File: src/rtl/usb_defs_pkg.sv
// Shared definitions for the simplified USB full-speed device core.
// Holds the PID codes, the standard request and descriptor codes used by
// EP0, and the small enums shared between the top level and EP0.
package usb_defs_pkg;

    localparam logic [3:0] PID_OUT   = 4'h1;
    localparam logic [3:0] PID_IN    = 4'h9;
    localparam logic [3:0] PID_SETUP = 4'hD;
    localparam logic [3:0] PID_DATA0 = 4'h3;
    localparam logic [3:0] PID_DATA1 = 4'hB;
    localparam logic [3:0] PID_ACK   = 4'h2;
    localparam logic [3:0] PID_NAK   = 4'hA;
    localparam logic [3:0] PID_STALL = 4'hE;

    localparam logic [7:0] REQ_GET_DESCRIPTOR = 8'h06;
    localparam logic [7:0] REQ_SET_ADDRESS    = 8'h05;
    localparam logic [7:0] DESC_TYPE_DEVICE   = 8'h01;

    localparam logic [7:0] BMREQ_DEV_TO_HOST = 8'h80;
    localparam logic [7:0] BMREQ_HOST_TO_DEV = 8'h00;

    localparam logic [15:0] DEV_DESC_LEN = 16'd18;

    // What the data bytes following the last accepted token belong to.
    typedef enum logic [1:0] {
        RX_IDLE  = 2'd0,
        RX_SETUP = 2'd1,
        RX_OUT   = 2'd2
    } rx_mode_e;

    // Where the payload bytes of the current transmit burst come from.
    typedef enum logic [1:0] {
        TX_SRC_NONE = 2'd0,
        TX_SRC_ROM  = 2'd1,
        TX_SRC_FIFO = 2'd2
    } tx_src_e;

endpackage

File: src/rtl/usb_ctrl_ep0.sv
// EP0 control endpoint: captures the 8-byte SETUP packet, decodes the
// request once the last byte arrives and holds the device descriptor ROM.
// Ports:
//   clk, rst_n          clock / async active-low reset
//   setup_start         accepted SETUP token to EP0, restarts byte capture
//   setup_byte_valid    good (non-corrupt) SETUP data byte this cycle
//   setup_byte          the data byte
//   setup_last          this byte completes the 8-byte SETUP packet
//   resp_valid          one-cycle pulse the cycle after the last byte
//   resp_pid/resp_len   response packet PID and payload length
//   resp_set_addr       response is the SET_ADDRESS status stage
//   resp_addr           new device address for SET_ADDRESS
//   rom_idx/rom_data    descriptor ROM read port
module usb_ctrl_ep0
    import usb_defs_pkg::*;
(
    input  logic        clk,
    input  logic        rst_n,
    input  logic        setup_start,
    input  logic        setup_byte_valid,
    input  logic [7:0]  setup_byte,
    output logic        setup_last,
    output logic        resp_valid,
    output logic [3:0]  resp_pid,
    output logic [15:0] resp_len,
    output logic        resp_set_addr,
    output logic [6:0]  resp_addr,
    input  logic [4:0]  rom_idx,
    output logic [7:0]  rom_data
);

    logic [7:0]  setup_q [0:7];
    logic [2:0]  byte_cnt;
    logic [15:0] w_value;
    logic [15:0] w_length;
    logic        is_get_dev_desc;
    logic        is_set_addr;
    logic        unused_setup_bits;

    assign setup_last = setup_byte_valid && (byte_cnt == 3'd7);

    assign w_value  = {setup_q[3], setup_q[2]};
    assign w_length = {setup_q[7], setup_q[6]};

    assign is_get_dev_desc = (setup_q[0] == BMREQ_DEV_TO_HOST) &&
                             (setup_q[1] == REQ_GET_DESCRIPTOR) &&
                             (w_value[15:8] == DESC_TYPE_DEVICE);
    assign is_set_addr     = (setup_q[0] == BMREQ_HOST_TO_DEV) &&
                             (setup_q[1] == REQ_SET_ADDRESS);

    // wIndex and the top address bit play no part in the supported requests.
    assign unused_setup_bits = ^{setup_q[4], setup_q[5], w_value[7]};

    // Byte capture. A fresh SETUP token always restarts at byte 0, so an
    // aborted (corrupt) packet simply leaves a stale count that is discarded.
    always_ff @(posedge clk or negedge rst_n) begin
        if (!rst_n) begin
            byte_cnt   <= 3'd0;
            resp_valid <= 1'b0;
            for (int i = 0; i < 8; i++) begin
                setup_q[i] <= 8'h00;
            end
        end else begin
            resp_valid <= setup_last;
            if (setup_start) begin
                byte_cnt <= 3'd0;
            end else if (setup_byte_valid) begin
                setup_q[byte_cnt] <= setup_byte;
                byte_cnt          <= byte_cnt + 3'd1;
            end
        end
    end

    // Request decode, evaluated from the captured bytes while resp_valid.
    always_comb begin
        resp_pid      = 4'h0;
        resp_len      = 16'd0;
        resp_set_addr = 1'b0;
        resp_addr     = 7'd0;
        if (resp_valid) begin
            if (is_get_dev_desc) begin
                resp_pid = PID_DATA1;
                resp_len = (w_length > DEV_DESC_LEN) ? DEV_DESC_LEN : w_length;
            end else if (is_set_addr) begin
                resp_pid      = PID_DATA1;
                resp_set_addr = 1'b1;
                resp_addr     = w_value[6:0];
            end else begin
                resp_pid = PID_STALL;
            end
        end
    end

    // Device descriptor: USB 1.1, max packet 64, VID 1234, PID 5678, 1 config.
    always_comb begin
        case (rom_idx)
            5'd0:    rom_data = 8'h12;
            5'd1:    rom_data = 8'h01;
            5'd2:    rom_data = 8'h10;
            5'd3:    rom_data = 8'h01;
            5'd4:    rom_data = 8'h00;
            5'd5:    rom_data = 8'h00;
            5'd6:    rom_data = 8'h00;
            5'd7:    rom_data = 8'h40;
            5'd8:    rom_data = 8'h34;
            5'd9:    rom_data = 8'h12;
            5'd10:   rom_data = 8'h78;
            5'd11:   rom_data = 8'h56;
            5'd12:   rom_data = 8'h00;
            5'd13:   rom_data = 8'h01;
            5'd14:   rom_data = 8'h01;
            5'd15:   rom_data = 8'h02;
            5'd16:   rom_data = 8'h03;
            5'd17:   rom_data = 8'h01;
            default: rom_data = 8'h00;
        endcase
    end

endmodule

File: src/rtl/usb_top.sv
// Simplified USB full-speed device controller core at byte/packet level.
// Decodes host tokens, routes SETUP bytes to EP0, loops EP1 OUT data back
// on EP1 IN through a small FIFO and drives transmit bursts to the host.
// Ports:
//   clk, rst_n                  clock / async active-low reset
//   host_pkt_valid              token strobe (when host_data_valid is 0)
//   host_pid/addr/ep            token fields
//   host_data/host_data_valid   one data byte per strobe
//   host_data_len               declared payload length (not used)
//   host_crc_err                current token or byte is corrupt
//   host_tx_valid/pid/data/len  transmit burst to host
//   dbg_addr_reg                current device address
//   dbg_ep1_fifo_level          EP1 FIFO occupancy
module usb_top
    import usb_defs_pkg::*;
#(
    parameter int EP1_DEPTH = 8
) (
    input  logic        clk,
    input  logic        rst_n,
    input  logic        host_pkt_valid,
    input  logic [3:0]  host_pid,
    input  logic [6:0]  host_addr,
    input  logic [3:0]  host_ep,
    input  logic [7:0]  host_data,
    input  logic        host_data_valid,
    input  logic [15:0] host_data_len,
    input  logic        host_crc_err,
    output logic        host_tx_valid,
    output logic [3:0]  host_tx_pid,
    output logic [7:0]  host_tx_data,
    output logic [15:0] host_tx_len,
    output logic [6:0]  dbg_addr_reg,
    output logic [3:0]  dbg_ep1_fifo_level
);

    localparam int PTR_W = (EP1_DEPTH > 1) ? $clog2(EP1_DEPTH) : 1;

    rx_mode_e    rx_mode;
    rx_mode_e    rx_mode_next;
    logic [6:0]  dev_addr;
    logic        data_toggle;

    logic [7:0]  fifo_mem [0:EP1_DEPTH-1];
    logic [PTR_W-1:0] wr_ptr;
    logic [PTR_W-1:0] rd_ptr;
    logic [3:0]  fifo_level;
    logic        fifo_push;
    logic        fifo_pop;

    logic        tx_valid;
    logic [3:0]  tx_pid;
    logic [15:0] tx_len;
    logic [15:0] tx_cnt;
    logic [4:0]  tx_idx;
    tx_src_e     tx_src;
    logic        tx_last;
    logic        addr_pending;
    logic [6:0]  addr_pending_val;

    logic        tok_strobe;
    logic        busy;
    logic        tok_ok;
    logic        setup_tok;
    logic        out_tok;
    logic        in_tok;
    logic        setup_byte_valid;

    logic        ep0_setup_last;
    logic        ep0_resp_valid;
    logic [3:0]  ep0_resp_pid;
    logic [15:0] ep0_resp_len;
    logic        ep0_resp_set_addr;
    logic [6:0]  ep0_resp_addr;
    logic [7:0]  ep0_rom_data;
    logic        unused_host_len;

    assign unused_host_len = ^host_data_len;

    // Tokens are ignored while a response is being sent or is about to start.
    assign tok_strobe = host_pkt_valid && !host_data_valid;
    assign busy       = tx_valid || ep0_resp_valid;
    assign tok_ok     = tok_strobe && !host_crc_err && !busy && (host_addr == dev_addr);
    assign setup_tok  = tok_ok && (host_pid == PID_SETUP) && (host_ep == 4'd0);
    assign out_tok    = tok_ok && (host_pid == PID_OUT)   && (host_ep == 4'd1);
    assign in_tok     = tok_ok && (host_pid == PID_IN)    && (host_ep == 4'd1);

    assign setup_byte_valid = host_data_valid && !host_crc_err && (rx_mode == RX_SETUP);
    assign fifo_push = host_data_valid && !host_crc_err && (rx_mode == RX_OUT) &&
                       (fifo_level != 4'(EP1_DEPTH));
    assign fifo_pop  = tx_valid && (tx_src == TX_SRC_FIFO);
    assign tx_last   = tx_valid && (tx_cnt == 16'd1);

    usb_ctrl_ep0 u_ep0 (
        .clk              (clk),
        .rst_n            (rst_n),
        .setup_start      (setup_tok),
        .setup_byte_valid (setup_byte_valid),
        .setup_byte       (host_data),
        .setup_last       (ep0_setup_last),
        .resp_valid       (ep0_resp_valid),
        .resp_pid         (ep0_resp_pid),
        .resp_len         (ep0_resp_len),
        .resp_set_addr    (ep0_resp_set_addr),
        .resp_addr        (ep0_resp_addr),
        .rom_idx          (tx_idx),
        .rom_data         (ep0_rom_data)
    );

    // Receive-mode state register.
    always_ff @(posedge clk or negedge rst_n) begin
        if (!rst_n) begin
            rx_mode <= RX_IDLE;
        end else begin
            rx_mode <= rx_mode_next;
        end
    end

    // Any token seen ends the previous data phase, even one for another
    // device or endpoint. A corrupt SETUP byte aborts the control transfer.
    always_comb begin
        rx_mode_next = rx_mode;
        if (tok_strobe && !busy) begin
            if (setup_tok) begin
                rx_mode_next = RX_SETUP;
            end else if (out_tok) begin
                rx_mode_next = RX_OUT;
            end else begin
                rx_mode_next = RX_IDLE;
            end
        end else if (host_data_valid && (rx_mode == RX_SETUP) &&
                     (host_crc_err || ep0_setup_last)) begin
            rx_mode_next = RX_IDLE;
        end
    end

    // EP1 loopback FIFO. Pushes only happen in an OUT data phase and pops
    // only during an IN burst, so the two never coincide in practice.
    always_ff @(posedge clk or negedge rst_n) begin
        if (!rst_n) begin
            wr_ptr     <= '0;
            rd_ptr     <= '0;
            fifo_level <= 4'd0;
            for (int i = 0; i < EP1_DEPTH; i++) begin
                fifo_mem[i] <= 8'h00;
            end
        end else begin
            if (fifo_push) begin
                fifo_mem[wr_ptr] <= host_data;
                wr_ptr <= (wr_ptr == PTR_W'(EP1_DEPTH - 1)) ? '0 : wr_ptr + 1'b1;
            end
            if (fifo_pop) begin
                rd_ptr <= (rd_ptr == PTR_W'(EP1_DEPTH - 1)) ? '0 : rd_ptr + 1'b1;
            end
            case ({fifo_push, fifo_pop})
                2'b10:   fifo_level <= fifo_level + 4'd1;
                2'b01:   fifo_level <= fifo_level - 4'd1;
                default: fifo_level <= fifo_level;
            endcase
        end
    end

    // Transmit burst engine. tx_cnt counts remaining burst cycles; a
    // zero-length packet still occupies one cycle. EP0 responses take
    // precedence because tokens are blocked while one is pending.
    always_ff @(posedge clk or negedge rst_n) begin
        if (!rst_n) begin
            tx_valid         <= 1'b0;
            tx_pid           <= 4'h0;
            tx_len           <= 16'd0;
            tx_cnt           <= 16'd0;
            tx_idx           <= 5'd0;
            tx_src           <= TX_SRC_NONE;
            addr_pending     <= 1'b0;
            addr_pending_val <= 7'd0;
        end else if (ep0_resp_valid) begin
            tx_valid         <= 1'b1;
            tx_pid           <= ep0_resp_pid;
            tx_len           <= ep0_resp_len;
            tx_cnt           <= (ep0_resp_len == 16'd0) ? 16'd1 : ep0_resp_len;
            tx_idx           <= 5'd0;
            tx_src           <= (ep0_resp_len == 16'd0) ? TX_SRC_NONE : TX_SRC_ROM;
            addr_pending     <= ep0_resp_set_addr;
            addr_pending_val <= ep0_resp_addr;
        end else if (in_tok) begin
            tx_valid     <= 1'b1;
            tx_idx       <= 5'd0;
            addr_pending <= 1'b0;
            if (fifo_level == 4'd0) begin
                tx_pid <= PID_NAK;
                tx_len <= 16'd0;
                tx_cnt <= 16'd1;
                tx_src <= TX_SRC_NONE;
            end else begin
                tx_pid <= data_toggle ? PID_DATA1 : PID_DATA0;
                tx_len <= {12'd0, fifo_level};
                tx_cnt <= {12'd0, fifo_level};
                tx_src <= TX_SRC_FIFO;
            end
        end else if (tx_valid) begin
            if (tx_cnt == 16'd1) begin
                tx_valid     <= 1'b0;
                tx_pid       <= 4'h0;
                tx_len       <= 16'd0;
                tx_cnt       <= 16'd0;
                tx_idx       <= 5'd0;
                tx_src       <= TX_SRC_NONE;
                addr_pending <= 1'b0;
            end else begin
                tx_cnt <= tx_cnt - 16'd1;
                tx_idx <= tx_idx + 5'd1;
            end
        end
    end

    // The new address only takes effect once the SET_ADDRESS status packet
    // has gone out, so the status stage itself still uses the old address.
    always_ff @(posedge clk or negedge rst_n) begin
        if (!rst_n) begin
            dev_addr <= 7'd0;
        end else if (tx_last && addr_pending) begin
            dev_addr <= addr_pending_val;
        end
    end

    // EP1 IN data toggle flips with every data (non-NAK) burst.
    always_ff @(posedge clk or negedge rst_n) begin
        if (!rst_n) begin
            data_toggle <= 1'b0;
        end else if (in_tok && (fifo_level != 4'd0)) begin
            data_toggle <= ~data_toggle;
        end
    end

    // Payload byte for the current burst cycle; zero outside bursts.
    always_comb begin
        host_tx_data = 8'h00;
        if (tx_valid) begin
            case (tx_src)
                TX_SRC_ROM:  host_tx_data = ep0_rom_data;
                TX_SRC_FIFO: host_tx_data = fifo_mem[rd_ptr];
                default:     host_tx_data = 8'h00;
            endcase
        end
    end

    assign host_tx_valid      = tx_valid;
    assign host_tx_pid        = tx_pid;
    assign host_tx_len        = tx_len;
    assign dbg_addr_reg       = dev_addr;
    assign dbg_ep1_fifo_level = fifo_level;

endmodule

File: config.mk
export PLATFORM = asap7
export DESIGN_NAME = usb_top
export DESIGN_NICKNAME = d
export VERILOG_FILES = /design/src/rtl/usb_defs_pkg.sv /design/src/rtl/usb_ctrl_ep0.sv /design/src/rtl/usb_top.sv
export SDC_FILE = /design/constraint.sdc
export NUM_CORES = 1
export LEC_CHECK = 0
export BUFFER_PORTS_ARGS = -buffer_cell BUFx2_ASAP7_75t_R
export CAP_MARGIN = 20
export CORE_MARGIN = 2.5
export CORE_UTILIZATION = 61
export CORNER = BC
export CTS_CLUSTER_SIZE = 25
export DETAILED_ROUTE_END_ITERATION = 7
export PLACE_DENSITY = 0.83
export SLEW_MARGIN = 20
export SYNTH_ARGS = -nofsm -noshare
export SYNTH_HDL_FRONTEND = slang
export SYNTH_SLANG_ARGS = --single-unit
File: constraint.sdc
# times in ps, capacitances in fF
create_clock -name clk -period 260 [get_ports clk]
set_clock_uncertainty 15 [all_clocks]
set_input_delay 52 -clock clk [delete_from_list [all_inputs] [get_ports clk]]
set_output_delay 52 -clock clk [all_outputs]
set_load 5 [all_outputs]
[Word-level counts from Yosys, hierarchy flattened]
Memory sizes are Yosys's and may differ from the RTL's.
Cells that the tools add are included.
Widths: inputs -> output; s select.
Storage, ports and cells
  register bits after elaboration: 204
  ROM bits: 224
  input port bits: 44
  output and inout port bits: 40
  logic and storage cells: 179
  memories: 1
Cells by class
  add/sub/neg operators: 7
  magnitude comparators: 6
  equality and inequality tests: 20
  muxes and demuxes: 64
  bitwise operators: 5
  reductions and logical operators: 44
Memory list
  (name not given): words 32, width 7, rd ports 1, clocked after Yosys merged registers in 0, write ports 0, RTL line usb_ctrl_ep0.sv:96  | case (rom_idx)
Operator list (number)
  $mux 16: 12
  $bwmux 64: 2
  $demux 8 s3: 2
  $mux 8: 5
  $mux 4: 9
  $logic_and 1x1->1: 27
  $bmux 8 s3: 1
  $mux 5: 4
  $mux 2: 9
  $eq 16x1->1 const B: 1
  $eq 8x3->1 const B: 2
  $gt 16x5->1 const B: 1
  $logic_not 16->1: 1
  $pmux 8 s2: 1
  $sub 16x1->16 const B: 1
  $mux 3: 5
  $mux 7: 2
  $ge 4x4->1 const B: 3
  $not 3->4: 3
  $mux 1: 11
  $add 3x1->3 const B: 3
  $eq 3x3->1 const B: 3
  $eq 4x1->1 const B: 2
  $eq 4x4->1 const B: 2
  20 further kinds: 34

[Longest topological paths before layout]
Gate-level depths: netlist of the first run.
  depth in word-level cells: 10
  depth in mapped cells: 9
  mapped depth without buffers: 6

[Cells and area by module]
From an unflattened synthesis of the first run, not the netlist that was laid out.
Second synthesis, totals
  cell total of the unflattened synthesis: 1041
  area total of the unflattened synthesis: 149.839 um^2
By module, submodules not included
  usb_top: instances 1, cells each 783, area an instance 111.756 um^2, seq. area each 51.555 um^2
  usb_ctrl_ep0: instances 1, cells each 258, area an instance 38.083 um^2, seq. area each 19.333 um^2

[Least setup slack after synthesis of the first run]
OpenSTA, ideal clock, no wires.
  path type: register -> output
  start point: register rd_ptr[0]
  end point: output host_tx_data[3]
  data arrival time: 186.3 ps
  data required time: 193.0 ps
  path slack: 6.7 ps
  stages on the path, launching flop included: 8
  buffers on the path: 2
  path through: DFFASRHQNx1 -> BUFx2 -> BUFx2 -> OA211x2 -> OA21x2 -> AO21x1 -> AO32x1 -> AND2x2
Between the ends
  cells in the longest elaborated chain, start to end: 6
Ends and longest elaborated chain
  start: declaration: RTL line usb_top.sv:46  | logic [PTR_W-1:0] rd_ptr;
  start signal: assignment: RTL line usb_top.sv:153  | rd_ptr <= (rd_ptr == PTR_W'(EP1_DEPTH - 1)) ? '0 : rd_ptr + 1'b1;
  $not 3->4 (implied by the code): RTL line usb_top.sv:241  | TX_SRC_FIFO: host_tx_data = fifo_mem[rd_ptr];
  $bmux 8 s3: RTL line usb_top.sv:241
  $mux 8 (implied by the code) (2 in a row): RTL line usb_top.sv:241
  $pmux 8 s2: RTL line usb_top.sv:239  | case (tx_src)
  $mux 8: RTL line usb_top.sv:238  | if (tx_valid) begin
  end: declaration: RTL line usb_top.sv:31  | output logic [7:0] host_tx_data,
Every way passes these cells. The select of a mux whose other input is x is not followed.

[Final worst setup path of the first run]
  start point: register rd_ptr[0]
  end point: output host_tx_data[5]
The elaborated chain is that of the path after synthesis.

==> impl_metrics.ini, run 1 <==
[status]
status = finished, violations left
violations = negative setup slack

[grt]
grt_overflow = 0
track_usage_pct = 8.23
grt_pass1_wl_um = 4400
grt_max_degree = 41
grt_pass1_vias = 8562

[run]
maxCapViolCount = 0

[sta]
period_share_pct = 129
max_freq_mhz = 2990
hold_viol = 0
slew_viol_final = 0
setup_slack_ps = -74.4
rsz0062_at_grt = true
tns_ps = -550
min_period_ps = 334
worst_pin_slew_ps = 117
setup_viol = 8
slew_headroom_pct = 63.5

[die]
die_w_um = 20.1
core_um2 = 224
initial_core_util_pct = 62.5
rows = 55
die_h_um = 20.1
pin_count = 84
fp.dieArea_um2 = 406

[cts]
insertion_delay_ps = 64
htree_num_levels = 4
cts_tree = built
clock_path_buffers = 2
cts_root_buf = BUFx4
cts.sinks = 176
cts_buffers = 17
clk_pin_slew_ps = 17

[cells_and_area]
regMostFlops = fifo_mem
design_area_um2 = 162
final_core_util_pct = 72.4
finalNetCount = 1257
layout-drive-gt1-share_pct = 32.1
largest_reg_flops = 64
most-common-layout-cells = 176 x DFFASRHQNx1, 176 x TIEHIx1, 166 x NAND2x1
num_antenna_cells = 0
reg_top3 = fifo_mem x64, u_ep0.setup_q x47, tx_cnt x16
area_growth_pct = 15.8

[drt]
drtAntennaViolNets = 0
drcViolationCount = 0
drtIter0Drc = 235
via_per_inst = 7.33
vias = 9797
avgRoutedWirePerCell_um = 2.09
dr_wl_m4_um = 333
dr_wl_m3_um = 1450
wl_m2_um = 928
detail_route.wirelength_um = 2790
dr.pass1.iters = 6

[worst_setup_path]
arrival_ps = 267
cp-end-kind = primary output
start_kind = register
path_class = register to primary output
crit_path_max_fanout = 24
required_ps = 193

[min_path]
hold_path_class = input pin to register

[yosys]
seq_area_frac_synth_pct = 47.7
synthArstFlopShare_pct = 100
synth_largest_area_cell = DFFASRHQNx1
yosysUniqueCellTypes = 41
synthCells = 962
synth.ff_latch_count = 176
synth_area_leaders = DFFASRHQNx1 48%, NAND2x1 10%, OA21x2 8.8%, OA211x2 3.7%, BUFx2 3.1%
netlist.area_leader.share_pct = 47.7
mappedNetlistArea_um2 = 140
yosysWarnings = 1
syn_area_per_cell_um2 = 0.145
synth-main-ff-cell = DFFASRHQNx1

[power]
max-vdd-ir-drop_mv = 6.66
leakage_nw = 100
p_per_area_nw_per_um2 = 11800
power.total_w = 0.00191

[place]
dp_hpwl_um = 2030
numPortBuffers = 56
place_area_um2 = 155
place_congestion = 0.574
==> cell families after synthesis <==
kind of cell    share of synthesized area [%]
simple gates                             22.7
compound gates                           19.0
flops                                    47.7
buf+inv                                  7.72
xor+xnor                                 2.76
other cells                            0.0626
==> what timing repair did <==
action                                  in CTS  in global routing
resized for setup                            5                  7
hold buffers                                 6                  0
pin swaps                                    0                  2
setup buffers                                1                  1
endpoints found under the hold margin       33                  0
endpoints found under the setup margin       9                  9
==> per-stage QoR <==
step	worst slack, ps	std cells	hold slack (ps)
detailed placement	-9.15	1296	24.0
CTS	-74.8	1335	0.478
floorplan	6.68	1147	20.1
finish	-74.4	1336	2.35
global placement	-7.35	1296	23.6
global route	-82.4	1336	0.764
==> cells in the mapped netlist (2+ instances only) <==
cell	instances
XOR2x2	4
OR4x1	13
OR3x1	31
AND2x4	8
AND5x1	11
AO221x1	4
AO21x1	29
DFFASRHQNx1	176
BUFx6f	6
XNOR2x2	19
BUFx2	59
INVx1	97
AO32x1	8
NAND2x1	166
AOI21x1	3
NOR2x1	25
AOI22x1	2
AND2x2	28
BUFx12f	3
OA21x2	121
OAI21x1	13
AOI211x1	3
OA211x2	44
AO21x2	2
OR2x2	7
AO22x1	10
AND4x1	20
NOR3x1	2
OA33x2	2
OR5x1	3
AND3x1	28
BUFx3	6
==> layer usage <==
layer	share of wire [%]	vias to the layer above	track usage, %
M4	12	71	1.88
M5	2.8	4	2.02
M2	33	5471	18.5
M7	0	-	0
M1	-	3545	-
M3	52	704	17.5
M6	0	2	0
==> path summary, 6_finish.rpt <==
check	start	to	slack, ps	depth (start not counted)
max	rd_ptr[0]	host_tx_data[5]	-74	8
min	host_data[7]	u_ep0.setup_q[63]	2	2
max reg2reg	host_tx_valid	host_tx_len[1]	6	8
min reg2reg	host_tx_pid[2]	host_tx_pid[2]	24	1
max in group asynchronous	rst_n	fifo_mem[14]	145	4
min in group asynchronous	rst_n	fifo_mem[16]	12	3
==> report_power, final <==
part           total, W  internal (W)  switching, W
Sequential     0.000851      0.000835     0.0000162
Clock          0.000914      0.000494      0.000421
Combinational  0.000147     0.0000537     0.0000933
==> critical path, stage by stage, from the launching register on <==
cell         delay (ps)
DFFASRHQNx1          43
BUFx10               22
BUFx3                19
NAND2x1               6
OA211x2              27
OR3x1                23
AO32x1               24
AND2x2               14
BUFx2                19
==> layout make-up <==
class,instances,area [µm²]
Clock buffer,22,4.32
Tap cell,110,3.21
Sequential cell,176,66.7
Clock inverter,10,1.69
Fill cell,1039,61.8
Multi-Input combinational cell,612,62.4
Tie cell,187,8.18
Inverter,98,4.32
Timing Repair Buffer,121,11.1
(Power assumes the default switching activity.)
==> run 2: changes to the inputs <==
--- a/config.mk
+++ b/config.mk
@@ -8,11 +8,11 @@
 export BUFFER_PORTS_ARGS = -buffer_cell BUFx2_ASAP7_75t_R
 export CAP_MARGIN = 20
 export CORE_MARGIN = 2.5
-export CORE_UTILIZATION = 61
+export CORE_UTILIZATION = 30
 export CORNER = BC
 export CTS_CLUSTER_SIZE = 25
 export DETAILED_ROUTE_END_ITERATION = 7
-export PLACE_DENSITY = 0.83
+export SKIP_CTS_REPAIR_TIMING = 1
 export SLEW_MARGIN = 20
 export SYNTH_ARGS = -nofsm -noshare
 export SYNTH_HDL_FRONTEND = slang
==> impl_metrics.ini, run 2 (same netlist as run 1, synthesis figures left out) <==
[min_path]
hold_path_class = input pin to async pin

[cts]
cts.sinks = 176
clk_pin_slew_ps = 12
insertion_delay_ps = 66
clock_path_buffers = 2
cts_buffers = 17
cts_root_buf = BUFx8
cts_tree = built
htree_num_levels = 4

[drt]
drtAntennaViolNets = 0
dr.pass1.iters = 3
drtIter0Drc = 178
drcViolationCount = 0
avgRoutedWirePerCell_um = 2.16
wl_m2_um = 1140
via_per_inst = 6.88
vias = 9496
detail_route.wirelength_um = 2990
dr_wl_m3_um = 1530
dr_wl_m4_um = 163

[worst_setup_path]
required_ps = 193
start_kind = register
critPathLaunch = rd_ptr[0]
r2r_slack_ps = 9
setup.worst_path.end = host_tx_data[3]
r2r_cells = 6
path_class = register to primary output
r2r_start = dbg_addr_reg[5]
cp-end-kind = primary output
reg2reg_to = tx_cnt[7]
arrival_ps = 255
crit_path_max_fanout = 6

[status]
violations = negative setup slack
status = finished, violations left

[die]
core_um2 = 460
fp.dieArea_um2 = 707
initial_core_util_pct = 30.4
die_w_um = 26.6
rows = 79
pin_count = 84
die_h_um = 26.6

[sta]
slew_viol_final = 0
setup_slack_ps = -62.2
max_freq_mhz = 3100
slew_headroom_pct = 65.9
rsz0062_at_grt = true
min_period_ps = 322
setup_viol = 8
tns_ps = -483
hold_viol = 0
period_share_pct = 124
worst_pin_slew_ps = 109

[power]
leakage_nw = 105
max-vdd-ir-drop_mv = 7.54
power_switching_share_pct = 27.3
seqPwrFrac_pct = 40.4
cell_internal_pwr_w = 0.00154
power_frac_clock_pct = 52.8
p_switching_w = 0.000577
p_per_area_nw_per_um2 = 12800
combPwrFrac_pct = 6.9
power.total_w = 0.00211

[place]
place_congestion = 0.544
dp_hpwl_um = 2130
place_area_um2 = 156
placed_cells = 1336
numPortBuffers = 56

[grt]
grt_pass1_wl_um = 4560
grt_overflow = 0
grt_max_degree = 61
track_usage_pct = 5.02
grt_pass1_vias = 8483

[cells_and_area]
seq_area_um2 = 66.7
finalNetCount = 1254
stdcell_count = 1381
area_growth_pct = 18.3
largest_reg_flops = 64
reg_top3 = fifo_mem x64, u_ep0.setup_q x47, tx_cnt x16
multi_input_comb_area_um2 = 62.2
regMostFlops = fifo_mem
design_area_um2 = 165
num_antenna_cells = 0
layout-drive-gt1-share_pct = 31.8
final_core_util_pct = 36.0
n_fill_cell = 2152
most-common-layout-cells = 176 x DFFASRHQNx1, 176 x TIEHIx1, 166 x NAND2x1

[run]
maxCapViolCount = 0
## run 2: changes by cell type in the layout (fill, tap and decap cells not counted), moves of 3 or more
cell and delta:
BUFx6f +7, INVx3 +3, BUFx16f +16, BUFx12f +5
BUFx3 -9, BUFx2 -6, BUFx10 -17, BUFx12 -3
## run 2: routing by layer
layer | vias up | track usage (%) | share of wire [%]
M3 | 412 | 10.4 | 51
M6 | 0 | 0 | 0
M7 | - | 0 | 0
M2 | 5453 | 11.1 | 38
M5 | 0 | 1.95 | 5.1
M4 | 91 | 0.995 | 5.5
M1 | 3540 | - | -
## run 2: through the flow
stage | worst slack (ps) | hold slack [ps]
global route | -70.8 | 1.52
detailed placement | -0.705 | 23.5
CTS | -63.7 | -19.6
finish | -62.2 | 3.14
global placement | 0.136 | 23.2
floorplan | 6.68 | 20.1
## run 2: worst min path at each step
stage | from | to | slack, ps | cells after the start
floorplan | rst_n | addr_pending | 20 | 0
global placement | host_tx_pid[2] | host_tx_pid[2] | 23 | 1
detailed placement | host_tx_len[3] | host_tx_len[3] | 24 | 1
CTS | rst_n | dbg_addr_reg[1] | -20 | 1
global route | host_pid[3] | rx_mode[1] | 2 | 4
finish | rst_n | u_ep0.setup_q[35] | 3 | 3
## run 2: cell type report
class	count	share of cell area, %
timing repair buffer	118	7.34
sequential	176	40.3
multi-input combinational	612	37.6
tie	187	4.95
clock buffer	19	3.36
inverter	98	2.60
clock inverter	13	1.01
tap	158	2.79
## run 2: power groups by stage
stage          sequential [W]  combinational [W]  clock [W]
6_report             0.000853           0.000145    0.00112
3_5_place_dp         0.000871           0.000144          0
3_3_place_gp         0.000871           0.000143          0
5_1_grt              0.000853           0.000155    0.00117
2_1_floorplan        0.000869           0.000102          0
4_1_cts              0.000853           0.000144    0.00113
## run 2: worst max-delay path: stages (launching register included)
cell	delay, ps
DFFASRHQNx1	42
BUFx6f	17
BUFx12f	14
NAND2x1	6
OA211x2	27
OA21x2	17
AO21x1	18
AO32x1	23
AND2x2	15
BUFx6f	14
==> run 3: changes to the inputs <==
--- a/config.mk
+++ b/config.mk
@@ -5,13 +5,16 @@
 export SDC_FILE = /design/constraint.sdc
 export NUM_CORES = 1
 export LEC_CHECK = 0
+export ABC_AREA = 1
 export BUFFER_PORTS_ARGS = -buffer_cell BUFx2_ASAP7_75t_R
 export CAP_MARGIN = 20
 export CORE_MARGIN = 2.5
-export CORE_UTILIZATION = 30
+export CORE_UTILIZATION = 61
 export CORNER = BC
+export CTS_CLUSTER_DIAMETER = 25
 export CTS_CLUSTER_SIZE = 25
 export DETAILED_ROUTE_END_ITERATION = 7
+export PLACE_DENSITY = 0.83
 export SKIP_CTS_REPAIR_TIMING = 1
 export SLEW_MARGIN = 20
 export SYNTH_ARGS = -nofsm -noshare
==> impl_metrics.ini, run 3 <==
[worst_setup_path]
arrival_ps = 254
path_cells = INVx2 > BUFx6f > AO21x1 > AO21x1 > OA21x2 > OA21x2 > AO21x1 > AOI21x1 > BUFx3
start_kind = register
cpMostUsedCell = AO21x1
crit_slowest_cell = DFFASRHQNx1
required_ps = 193
crit_path_max_fanout = 8
critPathMaxStageDelay_ps = 54
cp-end-kind = primary output
path_class = register to primary output

[yosys]
synth.ff_latch_count = 176
seq_area_frac_synth_pct = 46.7
synth_area_leaders = DFFASRHQNx1 47%, NOR2x1 9.6%, AO21x1 9.2%, NAND2x1 5.7%, OA21x2 4.4%
synth-main-ff-cell = DFFASRHQNx1
synth_common_cells = 176 x DFFASRHQNx1, 157 x NOR2x1, 151 x AO21x1
synthArstFlopShare_pct = 100
yosysWarnings = 1
netlist.area_leader.share_pct = 46.7
yosysMostFrequentCell = DFFASRHQNx1
syn_area_per_cell_um2 = 0.141
mappedNetlistArea_um2 = 143
synthCells = 1011
synth_largest_area_cell = DFFASRHQNx1
yosysUniqueCellTypes = 38

[cts]
clk_pin_slew_ps = 16
cts_buffers = 17
cts_root_buf = BUFx4
clock_path_buffers = 2
htree_num_levels = 4
cts.sinks = 176
insertion_delay_ps = 66
cts_tree = built

[cells_and_area]
reg_top3 = fifo_mem x64, u_ep0.setup_q x47, tx_cnt x16
layout-drive-gt1-share_pct = 22.4
regMostFlops = fifo_mem
area_growth_pct = 16.7
finalNetCount = 1310
design_area_um2 = 167
most-common-layout-cells = 176 x DFFASRHQNx1, 176 x TIEHIx1, 156 x NOR2x1
seq_area_um2 = 66.7
multi_input_comb_area_um2 = 67.0
n_fill_cell = 1112
num_antenna_cells = 0
largest_reg_flops = 64

[drt]
drtAntennaViolNets = 0
avgRoutedWirePerCell_um = 2.03
detail_route.wirelength_um = 2820
vias = 9612
drtIter0Drc = 278
dr.pass1.iters = 4
via_per_inst = 6.92
drcViolationCount = 0

[power]
max-vdd-ir-drop_mv = 10.8
p_per_area_nw_per_um2 = 21600
leakage_nw = 94.8

[sta]
period_share_pct = 123
worst_pin_slew_ps = 91.3
slew_headroom_pct = 71.5
rsz0062_at_grt = true
hold_viol = 0
setup_slack_ps = -60.5
setup_viol = 8
tns_ps = -454
min_period_ps = 321
slew_viol_final = 0
max_freq_mhz = 3120

[grt]
grt_max_degree = 46
grt_overflow = 0
grt_pass1_vias = 8598
track_usage_pct = 8.23
grt_pass1_wl_um = 4480

[die]
rows = 55
pin_count = 84
fp.dieArea_um2 = 412
die_w_um = 20.3
die_h_um = 20.3
core_um2 = 226
initial_core_util_pct = 63.2

[place]
place_area_um2 = 158
dp_hpwl_um = 2040
numPortBuffers = 56
place_congestion = 0.559

[status]
status = finished, violations left
violations = negative setup slack

[run]
maxCapViolCount = 0

[min_path]
hold_path_class = input pin to register
==> run 3: metrics by stage <==
step           std cells  power (W)  setup slack, ps  hold slack (ps)  util [%]
3_3_place_gp        1344    0.00266            -1.39             23.0      69.9
5_1_grt             1389    0.00371            -69.2            0.811      73.8
6_report            1389    0.00360            -60.5             2.72      73.8
2_1_floorplan       1196    0.00250             1.17             20.1         -
3_5_place_dp        1344    0.00268            -4.55             23.2      69.9
4_1_cts             1376    0.00357            -75.3            -27.7      73.0
==> run 3: power breakdown <==
| group | internal [W] | leakage (nW) | total (W) | switching (W) |
|---|---|---|---|---|
| Combinational | 0.000581 | 68.6 | 0.00125 | 0.000668 |
| Clock | 0.000422 | 4.79 | 0.000899 | 0.000476 |
| Sequential | 0.00122 | 21.5 | 0.00146 | 0.000240 |
| Total | 0.00222 | 94.8 | 0.00360 | 0.00138 |
==> run 3: critical path: cells and delay by family (launching register included) <==
family          cells  cell delay (ps)
flops               1               54
compound gates      6               87
buf+inv             3               46
==> run 3: routing by layer <==
layer	wire length, µm	global-route usage (%)	vias to the layer above
M7	0	0	-
M2	963	19.4	5281
M4	358	2.27	64
M1	-	-	3618
M6	0	0	0
M5	69	1.71	0
M3	1430	16.7	649
==> run 3: area by class of cell <==
cell class,count,share of cell area [%]
Multi-Input combinational cell,679,40.2
Tap cell,110,1.92
Clock inverter,15,2.17
Timing Repair Buffer,115,6.33
Clock buffer,17,2.02
Inverter,90,2.48
Tie cell,187,4.90
Sequential cell,176,40.0
==> run 3: kinds of logic after synthesis <==
| kind of cell | Yosys count | synth area share [%] |
|---|---|---|
| AND/OR/NAND/NOR | 369 | 24.2 |
| AO/OA/AOI/OAI | 285 | 19.9 |
| flip-flops | 176 | 46.7 |
| buffers and inverters | 154 | 6.43 |
| XOR/XNOR | 25 | 2.80 |
| other | 2 | 0.0612 |
==> run 3: worst paths after layout <==
check	start	end	slack, ps	depth (start not counted)
max	rd_ptr[1]	host_tx_data[4]	-61	9
min	host_data[1]	fifo_mem[49]	3	2
max reg2reg	host_tx_valid	tx_cnt[12]	6	12
min reg2reg	host_tx_pid[3]	host_tx_pid[3]	23	1
max in group asynchronous	rst_n	host_tx_pid[0]	182	4
min in group asynchronous	rst_n	fifo_mem[51]	8	4
